File: config.mk
export PLATFORM = asap7
export DESIGN_NAME = bpu_update_gen
export DESIGN_NICKNAME = d
export VERILOG_FILES = /design/src/rtl/bpu_update_gen.sv
export SDC_FILE = /design/constraint.sdc
export NUM_CORES = 1
export LEC_CHECK = 0
export BUFFER_PORTS_ARGS = -buffer_cell BUFx4_ASAP7_75t_R
export CAP_MARGIN = 25
export CORE_MARGIN = 2
export CORE_UTILIZATION = 30
export CORNER = WC
export DETAILED_ROUTE_END_ITERATION = 10
export PLACE_DENSITY = 0.54
export SLEW_MARGIN = 20
export SYNTH_ARGS = -nofsm -noshare
export SYNTH_HDL_FRONTEND = slang
export SYNTH_SLANG_ARGS = --single-unit
export TNS_END_PERCENT = 10
File: constraint.sdc
# times in ps, capacitances in fF
create_clock -name clk -period 1142 [get_ports clk]
set_clock_uncertainty 15 [all_clocks]
set_input_delay 57.1 -clock clk [delete_from_list [all_inputs] [get_ports clk]]
set_output_delay 57.1 -clock clk [all_outputs]
set_load 1 [all_outputs]
File: src/rtl/bpu_update_gen.sv
// bpu_update_gen: tracks in-flight fetch packet predictions in an in-order
// queue, compares them against backend resolutions and emits a registered
// one-cycle flush with the corrected fetch target to the PC generator.
// Optional build macro: BPU_UPDATE_STAT_EN adds resolve/mispredict counters.
// Handshake: a fetch packet is accepted on any cycle with fetch_valid_i=1 and
// stall_o=0 and no flush being generated; resolve/redirect are single-cycle
// strobes with no back-pressure.

package bpu_update_pkg;
  typedef struct packed {
    logic        taken;
    logic [31:0] npc;
  } bpu_predict_t;

  typedef struct packed {
    logic        flush;
    logic [29:0] br_target;
    logic        btb_we;
    logic [29:0] btb_pc;
    logic        ras_push;
    logic        ras_pop;
  } bpu_update_t;
endpackage

module bpu_update_gen
  import bpu_update_pkg::*;
#(
  parameter int DEPTH = 8
) (
  input  logic         clk,
  input  logic         rst_n,
  input  logic         fetch_valid_i,
  input  logic [31:0]  fetch_pc_i,
  input  bpu_predict_t predict_i,
  input  logic         resolve_valid_i,
  input  logic         resolve_taken_i,
  input  logic [31:0]  resolve_target_i,
  input  logic         redirect_valid_i,
  input  logic [31:0]  redirect_target_i,
  output bpu_update_t  update_o,
  output logic         stall_o,
  output logic         err_o
`ifdef BPU_UPDATE_STAT_EN
  ,
  output logic [31:0]  stat_resolve_o,
  output logic [31:0]  stat_mispredict_o
`endif
);

  localparam int AW = $clog2(DEPTH);

  logic [AW:0]   wr_ptr_q, wr_ptr_d;
  logic [AW:0]   rd_ptr_q, rd_ptr_d;
  logic [28:0]   pc_mem_q  [DEPTH];
  logic [29:0]   npc_mem_q [DEPTH];
  bpu_update_t   update_q, update_d;
  logic          err_q, err_d;

  logic          full, empty;
  logic          resolve_ok, mispredict, clear, pop, push;
  logic [28:0]   head_pc;
  logic [29:0]   head_npc;
  logic [31:0]   actual;

  // Bits below the packet/word alignment carry no information here.
  logic unused_bits;
  assign unused_bits = ^{fetch_pc_i[2:0], predict_i.taken, predict_i.npc[1:0],
                         resolve_target_i[1:0], redirect_target_i[1:0]};

  assign full  = (wr_ptr_q[AW] != rd_ptr_q[AW]) &&
                 (wr_ptr_q[AW-1:0] == rd_ptr_q[AW-1:0]);
  assign empty = (wr_ptr_q == rd_ptr_q);

  // Head compare, event priority (redirect > resolve > push) and next state.
  always_comb begin
    head_pc    = pc_mem_q[rd_ptr_q[AW-1:0]];
    head_npc   = npc_mem_q[rd_ptr_q[AW-1:0]];
    actual     = resolve_taken_i ? resolve_target_i : {head_pc + 29'd1, 3'b000};
    mispredict = (actual[31:2] != head_npc);
    resolve_ok = resolve_valid_i && !empty && !redirect_valid_i;
    clear      = redirect_valid_i || (resolve_ok && mispredict);
    pop        = resolve_ok && !mispredict;
    push       = fetch_valid_i && !full && !clear;

    update_d = '0;
    if (redirect_valid_i) begin
      update_d.flush     = 1'b1;
      update_d.br_target = redirect_target_i[31:2];
    end else if (resolve_ok && mispredict) begin
      update_d.flush     = 1'b1;
      update_d.br_target = actual[31:2];
    end

    if (clear) begin
      wr_ptr_d = '0;
      rd_ptr_d = '0;
    end else begin
      wr_ptr_d = wr_ptr_q + {{AW{1'b0}}, push};
      rd_ptr_d = rd_ptr_q + {{AW{1'b0}}, pop};
    end

    err_d = err_q | (resolve_valid_i && empty && !redirect_valid_i);
  end

  // Pointers, registered flush and sticky error.
  always_ff @(posedge clk or negedge rst_n) begin
    if (!rst_n) begin
      wr_ptr_q <= '0;
      rd_ptr_q <= '0;
      update_q <= '0;
      err_q    <= 1'b0;
    end else begin
      wr_ptr_q <= wr_ptr_d;
      rd_ptr_q <= rd_ptr_d;
      update_q <= update_d;
      err_q    <= err_d;
    end
  end

  // Entry storage; validity is tracked by the pointers alone.
  always_ff @(posedge clk) begin
    if (push) begin
      pc_mem_q[wr_ptr_q[AW-1:0]]  <= fetch_pc_i[31:3];
      npc_mem_q[wr_ptr_q[AW-1:0]] <= predict_i.npc[31:2];
    end
  end

  assign update_o = update_q;
  assign stall_o  = full;
  assign err_o    = err_q;

`ifdef BPU_UPDATE_STAT_EN
  logic [31:0] stat_resolve_q, stat_mispredict_q;

  // Saturating counters of non-empty resolves and of mispredicts.
  always_ff @(posedge clk or negedge rst_n) begin
    if (!rst_n) begin
      stat_resolve_q    <= '0;
      stat_mispredict_q <= '0;
    end else begin
      if (resolve_ok && (stat_resolve_q != 32'hFFFF_FFFF))
        stat_resolve_q <= stat_resolve_q + 32'd1;
      if (resolve_ok && mispredict && (stat_mispredict_q != 32'hFFFF_FFFF))
        stat_mispredict_q <= stat_mispredict_q + 32'd1;
    end
  end

  assign stat_resolve_o    = stat_resolve_q;
  assign stat_mispredict_o = stat_mispredict_q;
`endif

endmodule
== Yosys cells after proc, flatten, opt, wreduce, memory -nomap -nowiden ==
Memories as Yosys holds them, arrays and structs flattened.
Cells that the tools add are included.
Storage, ports and cells
  bits in registers: 40
  bits in writable memories: 472
  bits of input ports: 135
  word-level logic and storage cells: 37
  memories: 2
Operators by class
  $add $sub $neg: 3
  equal/unequal tests: 4
  multiplexer cells: 7
  bitwise logic cells: 1
  reductions and logical operators: 15
Memories
  npc_mem_q: depth 8, width 30, read ports 1, clocked after Yosys merged registers in 0, wr ports 1, line 55  | logic [29:0] npc_mem_q [DEPTH];
  pc_mem_q: depth 8, width 29, read ports 1, clocked after Yosys merged registers in 0, wr ports 1, line 54  | logic [28:0] pc_mem_q [DEPTH];
Operators by type and width (count)
  2-to-1 mux 31 bit: 2
  2-to-1 mux 32 bit: 1
  != test 30 bit: 1
  adder 29 x 1 -> 29 bit, second input constant: 1
  logical AND 1 bit: 9
  adder 4 x 1 -> 4 bit: 2
  2-to-1 mux 4 bit: 2
  zero test 1 bit: 5
  equality test 4 bit: 1
  equality test 3 bit: 1
  2-to-1 mux 1 bit: 2
  logical OR 1 bit: 1
  != test 1 bit: 1
  OR 1 bit: 1

== Longest topological paths before layout ==
Gate-level depths: netlist of run 1.
  depth after elaboration: 10
  gate-level depth with buffers: 21
  depth with buffers taken out: 13

== Worst setup path before layout of run 1 ==
OpenSTA, ideal clock, no wires.
  path type: reg2reg
  from: reg rd_ptr_q[1]
  to: mem npc_mem_q[5][19]
  arrival time: 990.1 ps
  required time: 1098.8 ps
  setup slack: 108.7 ps
  cell stages (with the launch flop): 20
  clock period less this slack: 1033.3 ps
  cells stage by stage: DFFASRHQNx1 BUFx6f BUFx12f BUFx12f NAND2x1 OA21x2 AOI211x1 OR4x1 OA211x2 OR5x1 OR5x1 OR5x1 OR3x1 OR4x1 OA21x2 BUFx12f NOR2x2 BUFx3 BUFx4f OA21x2
On the way
  word-level cells in the longest chain between the ends: 10
RTL lines
  start: declaration: line 53  | logic [AW:0] rd_ptr_q, rd_ptr_d;
  start signal: assignment: line 114  | rd_ptr_q <= rd_ptr_d;
  memory (8 x 29 bit) / equality test 4 bit (equally long branches)
  adder 29 x 1 -> 29 bit / zero test 1 bit (equally long branches): line 78, 80
  2-to-1 mux 32 bit / logical AND 1 bit (equally long branches): line 78, 80
  != test 30 bit / logical AND 1 bit (equally long branches): line 79, 80
  logical AND 1 bit: line 81  | clear = redirect_valid_i || (resolve_ok && mispredict);
  logical OR 1 bit: line 81
  zero test 1 bit: line 83  | push = fetch_valid_i && !full && !clear;
  logical AND 1 bit (*): line 83
  2-to-1 mux 1 bit (*): line 122  | if (push) begin
  2-to-1 mux 1 bit (not written as such) (*): line 124  | npc_mem_q[wr_ptr_q[AW-1:0]] <= predict_i.npc[31:2];
  end: declaration: line 55
Mark *: on every way between the ends. The rest lies on a longest branch, timed or not.

== Final worst setup path of run 1 ==
  from: reg rd_ptr_q[0]
  to: mem pc_mem_q[7][6]
On the way
  word-level cells in the longest chain between the ends: 10
RTL lines
  memory (8 x 29 bit) / equality test 4 bit (equally long branches)
  adder 29 x 1 -> 29 bit / zero test 1 bit (equally long branches): line 78, 80
  2-to-1 mux 32 bit / logical AND 1 bit (equally long branches): line 78, 80
  != test 30 bit / logical AND 1 bit (equally long branches): line 79, 80
  logical AND 1 bit: line 81
  logical OR 1 bit: line 81
  zero test 1 bit: line 83
  logical AND 1 bit (*): line 83
  2-to-1 mux 1 bit (*): line 122
  2-to-1 mux 1 bit (not written as such) (*): line 123  | pc_mem_q[wr_ptr_q[AW-1:0]] <= fetch_pc_i[31:3];
  end: declaration: line 54
Marked as above.

==> results of run 1 <==
==> worst max path at each step <==
stage | to | startpoint | cells after the start | slack, ps
after detailed placement | pc_mem_q[2][8] | rd_ptr_q[1] | 17 | 5
final | pc_mem_q[7][6] | rd_ptr_q[0] | 17 | 6
after global routing | update_o[38] | rd_ptr_q[1] | 19 | -2
after floorplan | npc_mem_q[5][19] | rd_ptr_q[1] | 19 | 109
after global placement | pc_mem_q[2][6] | rd_ptr_q[1] | 18 | 7
after CTS | pc_mem_q[2][12] | rd_ptr_q[1] | 17 | 5
==> layer usage <==
layer	vias to the layer above	global-route usage [%]	part of all wire, %
M7	-	0	0
M6	0	0	0
M5	4	1.47	2.7
M4	207	2.48	10
M3	1890	17.7	47
M2	18600	20.9	40
M1	12200	-	-
==> placed cells by master (no fill, tap or decap), drive strengths merged, types with 36 or more instances in the layout <==
cell         n
DFFASRHQN   40
OR3        550
AND2        36
NOR2        54
OA21       536
OA211      195
INV        540
BUF        689
DFFHQN     472
AO21        75
NAND2      258
TIEHI       40
==> critical path: cells and delay by family (launching register included) <==
family / cells / cell delay [ps]
xor gates and xnor gates: 1 / 47
DFF: 1 / 123
AOI/OAI and AO/OA: 7 / 392
and+or+nand+nor: 5 / 285
buffers and inverters: 4 / 218
==> cells by family (layout without fill, tap and decap cells) <==
kind of cell           count (synthesis)  count (layout)  synth area share (%)
AO/OA/AOI/OAI                        941             942                  25.8
XOR/XNOR                              41              41                  1.62
buffers and inverters                841            1232                  11.9
flip-flops                           512             512                  37.5
other                                  2              73                0.0215
AND/OR/NAND/NOR                     1044            1044                  23.2
==> per-stage QoR <==
stage / instances / util (%) / hold slack, ps / setup slack (ps)
floorplan: 3452 / - / 13.9 / 109
global route: 4182 / 34.8 / 3.26 / -2.45
finish: 4182 / 34.8 / 8.73 / 6.34
detailed placement: 3853 / 32.2 / 68.5 / 5.39
CTS: 4173 / 34.7 / 0.110 / 5.38
global placement: 3853 / 32.2 / 66.3 / 7.39
==> where the power goes <==
part	leakage [nW]	internal, W	switching [W]
Combinational	4360	0.000232	0.000176
Sequential	1430	0.000557	0.0000395
Clock	295	0.000192	0.000161
Total	6090	0.000982	0.000376
==> cell type report <==
| class | count | area [um2] | area share, % |
|---|---|---|---|
| Sequential cell | 512 | 153 | 32.7 |
| Tap cell | 338 | 9.86 | 2.11 |
| Clock buffer | 44 | 12.7 | 2.72 |
| Inverter | 531 | 23.3 | 5.00 |
| Tie cell | 73 | 3.19 | 0.684 |
| Timing Repair Buffer | 645 | 56.9 | 12.2 |
| Clock inverter | 12 | 1.84 | 0.393 |
| Multi-Input combinational cell | 2027 | 206 | 44.2 |
==> flip-flops by register name (all words and copies together), names as in the netlist <==
| name | flops |
|---|---|
| npc_mem_q | 240 |
| pc_mem_q | 232 |
| err_o | 1 |
| update_o | 31 |
| rd_ptr_q | 4 |
| wr_ptr_q | 4 |
==> timing repair <==
action / CTS / global route
endpoints found under the hold margin: 547 / 0
setup buffers: 0 / 9
setup endpoints to repair: 141 / 466
hold buffers: 263 / 0
cloned: 1 / 0
pin swaps: 0 / 3
==> out/metrics.csv, run 1 <==
stage;metric;value;unit
run_status;status;complete, no violations;
critical_path;Worst EP arrival;1256;ps
logic_synthesis;FFs w/ async S/R, synth;7.81;%
logic_synthesis;cell taking the most area after synthesis;DFFHQNx1;
routing;M2 wire length;5.10;mm
logic_synthesis;register area share after synthesis;37.5;%
die;die height;40.9;um
finish;share of layout cells above drive strength 1;40.9;%
cts;# clock sinks;512;
die;Core Region;1340;um2
grt;vias in the first global route;27900;
cts;clock-pin slew on the worst setup and hold paths;27;ps
finish;area growth from synthesis to layout;14.6;%
finish;Layout Cell Area excl Fill;467;um2
logic_synthesis;Post-Syn Instances;3381;
critical_path;FF-to-FF Start;rd_ptr_q[0];
place;dpl hpwl;8.38;mm
timing;Least-Margin Pin Slew;251;ps
logic_synthesis;Yosys reg bits;512;
cts;clk root buf;BUFx8;
logic_synthesis;most frequent cell after synthesis;OR3x1;
critical_path;Startpoint Class;flop;
critical_path;Slowest-stage cell, CP;DFFASRHQNx1;
hold_path;hold path depth;3;
routing;drt drc;0;
logic_synthesis;Top FF cell, synth;DFFHQNx1;
routing;final antenna-violating net count;0;
routing;routed wl M4;1.28;mm
cts;worst-skew pair later-pin latency;157;ps
logic_synthesis;yosys warns;1;
critical_path;most frequent CP cell;OA211x2;
routing;M3 WL post-DR;6.06;mm
critical_path;worst reg2reg endpoint;pc_mem_q[7][6];
grt;global-route wire length before repair;17.9;mm
timing;max_slew headroom;21.6;%
routing;Initial DRT Pass Iterations;4;
cts;CTS Buf Count;31;
place;GP Congestion;0.589;
die;standard-cell row count;135;
critical_path;Crit Path Max Fanout;58;
timing;final setup TNS;0;ps
finish;# diodes;0;
logic_synthesis;Post-Syn Area per Cell;0.121;um2
logic_synthesis;Syn Std Cell Area;408;um2
timing;Max Clk Rate;881;MHz
timing;Tmin final;1136;ps
power_and_ir_drop;total power;0.00136;W
logic_synthesis;post-synth top area share;33.8;%
logic_synthesis;synth cell count leaders;550 x OR3x1, 535 x OA21x2, 531 x INVx1;
logic_synthesis;library cells used by synthesis;44;
die;I/O pin cnt;201;
finish;final-stage net count;3956;
hold_path;WHS Endpoint;update_o[33];
cts;CTS tree;built;
hold_path;class of the worst hold path;primary input to flop;
grt;largest net degree at the start of global routing;61;
power_and_ir_drop;Worst VDD drop;1.23;mV
routing;Vias/cell;7.85;
critical_path;Worst EP required;1263;ps
routing;Routed WL per cell;3.06;um
critical_path;R2R Setup Slk;6;ps
grt;Total GRT Usage;8.77;%
power_and_ir_drop;power per cell area;2920;nW/um2
critical_path;R2R cell count;17;
timing;RSZ-0062 raised after global routing;yes;
power_and_ir_drop;LEAKAGE;6090;nW
timing;Slew Viols, Final;0;
grt;grt ovf;0;
die;total die area;1670;um2
timing;Period Utilization, post-route;99.4;%
timing;Finish-stage setup viols;0;
routing;drt total wl;12.8;mm
place;placed cell area;432;um2
routing;vias;32800;
hold_path;Worst Hold Launch;redirect_valid_i;
die;initial core utilization;30.4;%
cts;clock tree buffer depth;3;
finish;layout filler cell count;6554;
place;number of port buffers;157;
logic_synthesis;Area contributors post-synth;DFFHQNx1 34%, OA21x2 13%, OR3x1 12%, INVx1 5.7%, OA211x2 5.6%;
timing;final hold vios;0;
routing;DRT iter0 DRCs;724;
cts;H-Tree Depth;1;
critical_path;CP max stage delay;123;ps
die;Die Width;40.9;um
run;Max Cap Violations;0;
critical_path;classification of the worst setup path;flop to flop;
critical_path;Crit. End Element;flop;
critical_path;crit path cell chain;BUFx3, AND2x2, BUFx5, OA211x2, AO21x1, OA211x2, AND4x1, OA211x2, OA211x2, XNOR2x2, OR4x1, OR4x1, OA21x2, BUFx2, BUFx10, OR3x1, OA21x2;
No activity file was read; power rests on OpenSTA's default activity.
==> run 2, diff against run 1 <==
--- a/config.mk
+++ b/config.mk
@@ -16,4 +16,4 @@
 export SYNTH_ARGS = -nofsm -noshare
 export SYNTH_HDL_FRONTEND = slang
 export SYNTH_SLANG_ARGS = --single-unit
-export TNS_END_PERCENT = 10
+export TNS_END_PERCENT = 100
==> constraint.sdc (replaced) <==
# times in ps, capacitances in fF
create_clock -name clk -period 1142 [get_ports clk]
set_clock_uncertainty 15 [all_clocks]
set_input_delay 171.3 -clock clk [delete_from_list [all_inputs] [get_ports clk]]
set_output_delay 171.3 -clock clk [all_outputs]
set_load 1 [all_outputs]
==> run 2 against run 1 <==
Effect of this change:
- sequential cell count did not move
- total power fell by 2.3%
- cell count decreased by 6.2%
- largest power group unchanged
- worst hold slack gained 23 ps
- via count decreased by 4.2%
- clock power shrank 5%
- first-iteration DRC count down 4.7%
- core utilization fell by 1.5 points
==> out/metrics.csv, run 2 (synthesized netlist as in run 1, its figures left out) <==
stage;metric;value;unit;change
grt;Total GRT Usage;8.55;%;-0.21 points
die;Die Width;40.9;um;unchanged
timing;Period Utilization, post-route;98.5;%;-0.90 points
critical_path;Worst EP arrival;1249;ps;-7 ps
grt;grt ovf;0;;unchanged
critical_path;Crit. End Element;flop;;
die;Core Region;1340;um2;unchanged
cts;clock tree buffer depth;3;;unchanged
timing;Least-Margin Pin Slew;237;ps;-13.5 ps
die;total die area;1670;um2;unchanged
timing;final hold vios;0;;unchanged
place;number of port buffers;157;;unchanged
routing;Initial DRT Pass Iterations;4;;unchanged
cts;hold-fix buffers at CTS;0;;-100%
grt;global-route wire length before repair;17.4;mm;-2.8%
finish;max reg flops;240;;unchanged
routing;Routed WL per cell;3.17;um;+3.7%
routing;vias;31500;;-4.2%
critical_path;CP max stage delay;94;ps;-29 ps
cts;worst-skew pair later-pin latency;155;ps;-2 ps
cts;clock-pin slew on the worst setup and hold paths;24;ps;-3 ps
grt;GR Layer Usage M2;20.9;%;about the same
cts;CTS tree;built;;
critical_path;CP delay by family, top;compound AO/OA/AOI/OAI gates;;
routing;DRT iter0 DRCs;690;;-4.7%
routing;final antenna-violating net count;0;;unchanged
routing;drt total wl;12.4;mm;-2.7%
power_and_ir_drop;LEAKAGE;5850;nW;-3.9%
critical_path;classification of the worst setup path;flop to flop;;
grt;M3 usage;17.0;%;-0.71 points
finish;final-stage net count;3695;;-6.6%
critical_path;Worst EP required;1266;ps;+3 ps
finish;share of layout cells above drive strength 1;36.6;%;-4.3 points
timing;Setup WS post-layout;16.7;ps;+10.3 ps
run;Max Cap Violations;0;;unchanged
routing;Vias/cell;8.03;;+2.2%
timing;Tmin final;1125;ps;-10.3 ps
finish;most frequent cells in the layout;550 x OR3x1, 535 x OA21x2, 528 x INVx1, 472 x DFFHQNx1, 258 x NAND2x1;;
finish;# diodes;0;;unchanged
cts;clk root buf;BUFx8;;
die;die height;40.9;um;unchanged
die;standard-cell row count;135;;unchanged
cts;# clock sinks;512;;unchanged
critical_path;R2R Setup Slk;17;ps;+10 ps
critical_path;Crit Path Max Fanout;35;;-40%
finish;area growth from synthesis to layout;9.78;%;
hold_path;class of the worst hold path;primary input to asynchronous set/reset pin;;
power_and_ir_drop;power per cell area;2980;nW/um2;+2.0%
place;GP Congestion;0.583;;-1.1%
place;dpl ws;24.7;ps;+19.3 ps
cts;H-Tree Depth;1;;unchanged
critical_path;Startpoint Class;flop;;
finish;layout filler cell count;6437;;-1.8%
grt;GRT busiest layer;M2;;
finish;Layout Utilization;33.4;%;-1.5 points
finish;most common cell after layout, fill and taps aside;OR3x1;;
timing;max_slew headroom;25.8;%;+4.2 points
die;I/O pin cnt;201;;unchanged
power_and_ir_drop;Worst VDD drop;1.49;mV;+21%
place;dpl hpwl;8.36;mm;-0.24%
power_and_ir_drop;total power;0.00133;W;-2.3%
timing;Max Clk Rate;889;MHz;+0.92%
critical_path;Slowest-stage cell, CP;DFFASRHQNx1;;
grt;vias in the first global route;26400;;-5.5%
die;initial core utilization;30.4;%;unchanged
critical_path;Buf+Inv Stages, Crit Path;6;;+2
critical_path;crit path cell chain;BUFx6f, BUFx6f, BUFx3, NAND2x1, OA211x2, OR3x1, OA211x2, AND4x1, OA211x2, OA211x2, XNOR2x2, OR4x1, OR4x1, OA21x2, BUFx6f, BUFx6f, BUFx12f, OR3x1, OA21x2;;
grt;routing usage on M4;2.29;%;-0.19 points
finish;final cell count without fillers;3921;;-6.2%
routing;drt drc;0;;unchanged
timing;Finish-stage setup viols;0;;unchanged
run_status;status;complete, no violations;;
grt;largest net degree at the start of global routing;71;;+16%
timing;Slew Viols, Final;0;;unchanged
place;dpl cells;3861;;+0.21%
cts;CTS Buf Count;31;;unchanged
[run 2: cell types whose count changed in the layout (fill, tap and decap cells not counted), sizes merged]
cell / change
BUF: -253
INV: -6
OA21: -1
CKINVDC: -1
[run 2: worst paths after layout]
path / start / to / cells past startpoint
worst min-delay path: rst_n / update_o[55] / 1
worst max register to register: rd_ptr_q[1] / pc_mem_q[7][25] / 19
max in group asynchronous: rst_n / update_o[33] / 1
min in group clk: redirect_target_i[28] / update_o[59] / 3
worst max-delay path: rd_ptr_q[1] / pc_mem_q[7][25] / 19
worst min register to register: err_o / err_o / 1
[run 2: stage by stage]
stage	setup TNS, ps	hold slack [ps]	instance area, um2
floorplan	0	62.6	411
global placement	0	65.7	433
detailed placement	0	66.2	433
CTS	0	30.7	446
global route	-0.387	26.5	447
finish	0	31.8	447
[run 2: per-layer routing]
metal / wire, um / vias up / share of wire (%)
M3: 5810 / 1776 / 47
M4: 1150 / 213 / 9.3
M5: 332 / 8 / 2.7
M2: 5130 / 17800 / 41
M7: 0 / - / 0
M1: - / 11600 / -
M6: 6 / 0 / 0.048
[run 2: timing repair]
action / in CTS / in global routing
resized for setup: 0 / 18
setup buffers: 0 / 4
endpoints found under the setup margin: 0 / 340
[run 2: power by group]
group | internal, W | switching (W)
Clock | 0.000182 | 0.000154
Combinational | 0.000223 | 0.000172
Sequential | 0.000558 | 0.0000394
[run 2: area by class of cell]
type	count	area (um2)	area share (%)
well taps	338	9.86	2.20
multi-input cells	2026	206	46.1
clock buffers	51	12.6	2.82
tie cells	73	3.19	0.714
repair buffers	385	38.6	8.64
clock inverters	5	0.889	0.199
flip-flops and latches	512	153	34.1
inverters	531	23.3	5.21
==> run 3, diff against run 2 <==
--- a/config.mk
+++ b/config.mk
@@ -5,6 +5,7 @@
 export SDC_FILE = /design/constraint.sdc
 export NUM_CORES = 1
 export LEC_CHECK = 0
+export ABC_AREA = 1
 export BUFFER_PORTS_ARGS = -buffer_cell BUFx4_ASAP7_75t_R
 export CAP_MARGIN = 25
 export CORE_MARGIN = 2
==> run 3 against run 2 <==
Effect of this change:
- sequential cell count stayed put
- sequential share of layout area fell by 2.4 points
- combinational power shrank 35%
- global-route usage shrank 0.90 points
- first-iteration DRC count fell by 47%
- critical path type unchanged
==> out/metrics.csv, run 3 <==
stage;metric;value;unit;change
power_and_ir_drop;total power;0.00108;W;-19%
routing;Vias/cell;7.53;;-6.2%
die;I/O pin cnt;201;;unchanged
die;standard-cell row count;141;;+4.4%
run_status;status;complete, no violations;;
die;die height;42.4;um;+3.8%
critical_path;Worst EP required;1258;ps;-8 ps
logic_synthesis;cell taking the most area after synthesis;DFFHQNx1;;
critical_path;Crit Path Max Fanout;9;;-74%
logic_synthesis;Syn Std Cell Area;443;um2;+8.6%
timing;max_slew headroom;22.8;%;-3.0 points
timing;Period Utilization, post-route;96.9;%;-1.7 points
timing;final setup TNS;0;ps;unchanged
finish;area growth from synthesis to layout;8.59;%;
routing;final antenna-violating net count;0;;unchanged
logic_synthesis;Top FF cell, synth;DFFHQNx1;;
routing;Routed WL per cell;2.87;um;-9.5%
cts;CTS tree;built;;
routing;Initial DRT Pass Iterations;4;;unchanged
power_and_ir_drop;power per cell area;2250;nW/um2;-25%
finish;Layout Utilization;32.9;%;-0.45 points
cts;CTS Buf Count;31;;unchanged
logic_synthesis;Post-Syn Area per Cell;0.123;um2;+1.9%
logic_synthesis;synth cell count leaders;1,053 x OAI21x1, 639 x INVx1, 472 x DFFHQNx1;;
finish;most common cell after layout, fill and taps aside;OAI21x1;;
finish;final-stage net count;3886;;+5.2%
cts;clock-pin slew on the worst setup and hold paths;27;ps;+3 ps
critical_path;R2R Setup Slk;36;ps;+19 ps
logic_synthesis;library cells used by synthesis;40;;-9.1%
critical_path;Worst EP arrival;1222;ps;-27 ps
cts;clock tree buffer depth;3;;unchanged
logic_synthesis;most frequent cell after synthesis;OAI21x1;;
routing;drt drc;0;;unchanged
timing;final hold vios;0;;unchanged
cts;worst-skew pair later-pin latency;155;ps;about the same
timing;Slew Viols, Final;0;;unchanged
grt;grt ovf;0;;unchanged
power_and_ir_drop;LEAKAGE;6110;nW;+4.5%
place;dpl hpwl;8.04;mm;-3.8%
logic_synthesis;fraction of the mapped netlist area in compound gates;40.9;%;+15 points
critical_path;CP max stage delay;127;ps;+33 ps
logic_synthesis;FFs w/ async S/R, synth;7.81;%;unchanged
grt;Total GRT Usage;7.65;%;-0.90 points
critical_path;most frequent CP cell;NOR2x1;;
cts;hold-fix buffers at CTS;0;;unchanged
power_and_ir_drop;Worst VDD drop;1.11;mV;-25%
logic_synthesis;register area share after synthesis;34.5;%;-3.0 points
hold_path;class of the worst hold path;primary input to asynchronous set/reset pin;;
timing;Finish-stage setup viols;0;;unchanged
finish;# diodes;0;;unchanged
place;number of port buffers;157;;unchanged
cts;# clock sinks;512;;unchanged
finish;final cell count without fillers;4124;;+5.2%
critical_path;Crit. End Element;flop;;
place;GP Congestion;0.559;;-4.1%
logic_synthesis;area share of fa/ha/maj cells after synthesis;0;%;unchanged
critical_path;classification of the worst setup path;flop to flop;;
grt;vias in the first global route;26600;;+0.94%
finish;max reg flops;240;;unchanged
critical_path;Slowest-stage cell, CP;DFFASRHQNx1;;
timing;Tmin final;1106;ps;-19.1 ps
critical_path;CP delay by family, top;simple AND/OR/NAND/NOR gates;;
logic_synthesis;XOR/XNOR share of the synthesized area;0.945;%;-0.67 points
logic_synthesis;yosys warns;1;;unchanged
grt;global-route wire length before repair;17.1;mm;-2.0%
finish;share of layout cells above drive strength 1;15.6;%;-21 points
die;total die area;1800;um2;+7.7%
logic_synthesis;post-synth top area share;31.1;%;-2.7 points
die;Die Width;42.4;um;+3.8%
die;Core Region;1460;um2;+8.9%
logic_synthesis;Yosys reg bits;512;;unchanged
timing;Least-Margin Pin Slew;247;ps;+9.64 ps
logic_synthesis;Area contributors post-synth;DFFHQNx1 31%, OAI21x1 28%, INVx1 6.3%, AOI21x1 5.7%, AO21x1 5.6%;;
critical_path;Buf+Inv Stages, Crit Path;7;;+1
routing;DRT iter0 DRCs;365;;-47%
place;dpl cells;4018;;+4.1%
routing;drt total wl;11.8;mm;-4.8%
logic_synthesis;simple logic cell fraction of the synthesized area;10.7;%;-12 points
cts;clk root buf;BUFx8;;
die;initial core utilization;30.3;%;-0.081 points
routing;vias;31000;;-1.4%
timing;Max Clk Rate;904;MHz;+1.7%
logic_synthesis;Post-Syn Instances;3604;;+6.6%
logic_synthesis;largest family of logic cells by synthesized area;compound AO/OA/AOI/OAI gates;;
run;Max Cap Violations;0;;unchanged
cts;H-Tree Depth;1;;unchanged
grt;largest net degree at the start of global routing;70;;-1.4%
finish;most frequent cells in the layout;1,053 x OAI21x1, 634 x INVx1, 472 x DFFHQNx1, 283 x AO21x1, 218 x AOI21x1;;
finish;layout filler cell count;6894;;+7.1%
critical_path;Startpoint Class;flop;;
==> run 3: cell count changes after synthesis, moves of 27 or more <==
cell / change
OAI21x1: +1041
OR3x1: -547
OA21x2: -515
AO21x1: +208
AOI21x1: +200
OA211x2: -195
INVx1: +108
NOR2x1: +79
BUFx2: -49
NAND2x1: -33
AND2x2: +27
==> run 3: per-layer routing <==
metal | vias to the layer above | wire length, um | global-route usage (%) | part of all wire [%]
M2 | 17800 | 5080 | 19.1 | 43
M4 | 154 | 933 | 1.90 | 7.9
M3 | 1280 | 5570 | 15.0 | 47
M5 | 0 | 262 | 1.24 | 2.2
M1 | 11800 | - | - | -
M6 | 0 | 0 | 0 | 0
M7 | - | 0 | 0 | 0
==> run 3: per-stage QoR <==
stage	instance area, um2	hold WS [ps]	setup slack (ps)
CTS	472	22.4	1.47
global route	481	19.4	-0.0144
global placement	459	68.8	-5.51
floorplan	446	63.0	156
detailed placement	459	69.0	-6.57
finish	481	29.5	35.7
==> run 3: final timing paths <==
| check | from | end | cells past startpoint |
|---|---|---|---|
| min reg2reg | err_o | err_o | 1 |
| max | rd_ptr_q[0] | pc_mem_q[1][17] | 27 |
| max reg2reg | rd_ptr_q[0] | pc_mem_q[1][17] | 27 |
| min | rst_n | update_o[63] | 1 |
| min in group clk | redirect_target_i[7] | update_o[38] | 2 |
| max in group asynchronous | rst_n | update_o[46] | 1 |
==> run 3: power by group <==
part	internal [W]	total, W	switching (W)
logic	0.000103	0.000260	0.000153
clock network	0.000163	0.000317	0.000154
registers	0.000479	0.000503	0.0000225
total	0.000746	0.00108	0.000329
==> run 3: cell families after synthesis <==
| group | Yosys count |
|---|---|
| AOI/OAI and AO/OA | 1619 |
| buffers and inverters | 951 |
| DFF | 512 |
| and+or+nand+nor | 494 |
| xor gates and xnor gates | 26 |
| other | 2 |
==> run 3: final cells by class <==
type	count	area [um2]	share of cell area, %
clock buffer	44	11.1	2.31
clock inverter	9	1.25	0.261
inverter	646	29.0	6.04
multi-input combinational	2139	234	48.7
sequential	512	153	31.8
tap	353	10.3	2.14
tie	73	3.19	0.664
timing repair buffer	347	38.6	8.03
timing repair inverter	1	0.321	0.0667
==> run 3: worst register-to-register path, delay by kind of cell, from the launching register on <==
| family | cells | stage delay (ps) |
|---|---|---|
| xor+xnor | 1 | 64 |
| compound gates | 5 | 132 |
| simple gates | 14 | 466 |
| buf+inv | 7 | 282 |
| flops | 1 | 127 |
==> run 3: repair_timing <==
item / in CTS / in global routing
cloned: 1 / 3
setup buffers: 2 / 43
resized for setup: 0 / 83
setup endpoints to repair: 327 / 465
pin swaps: 0 / 23
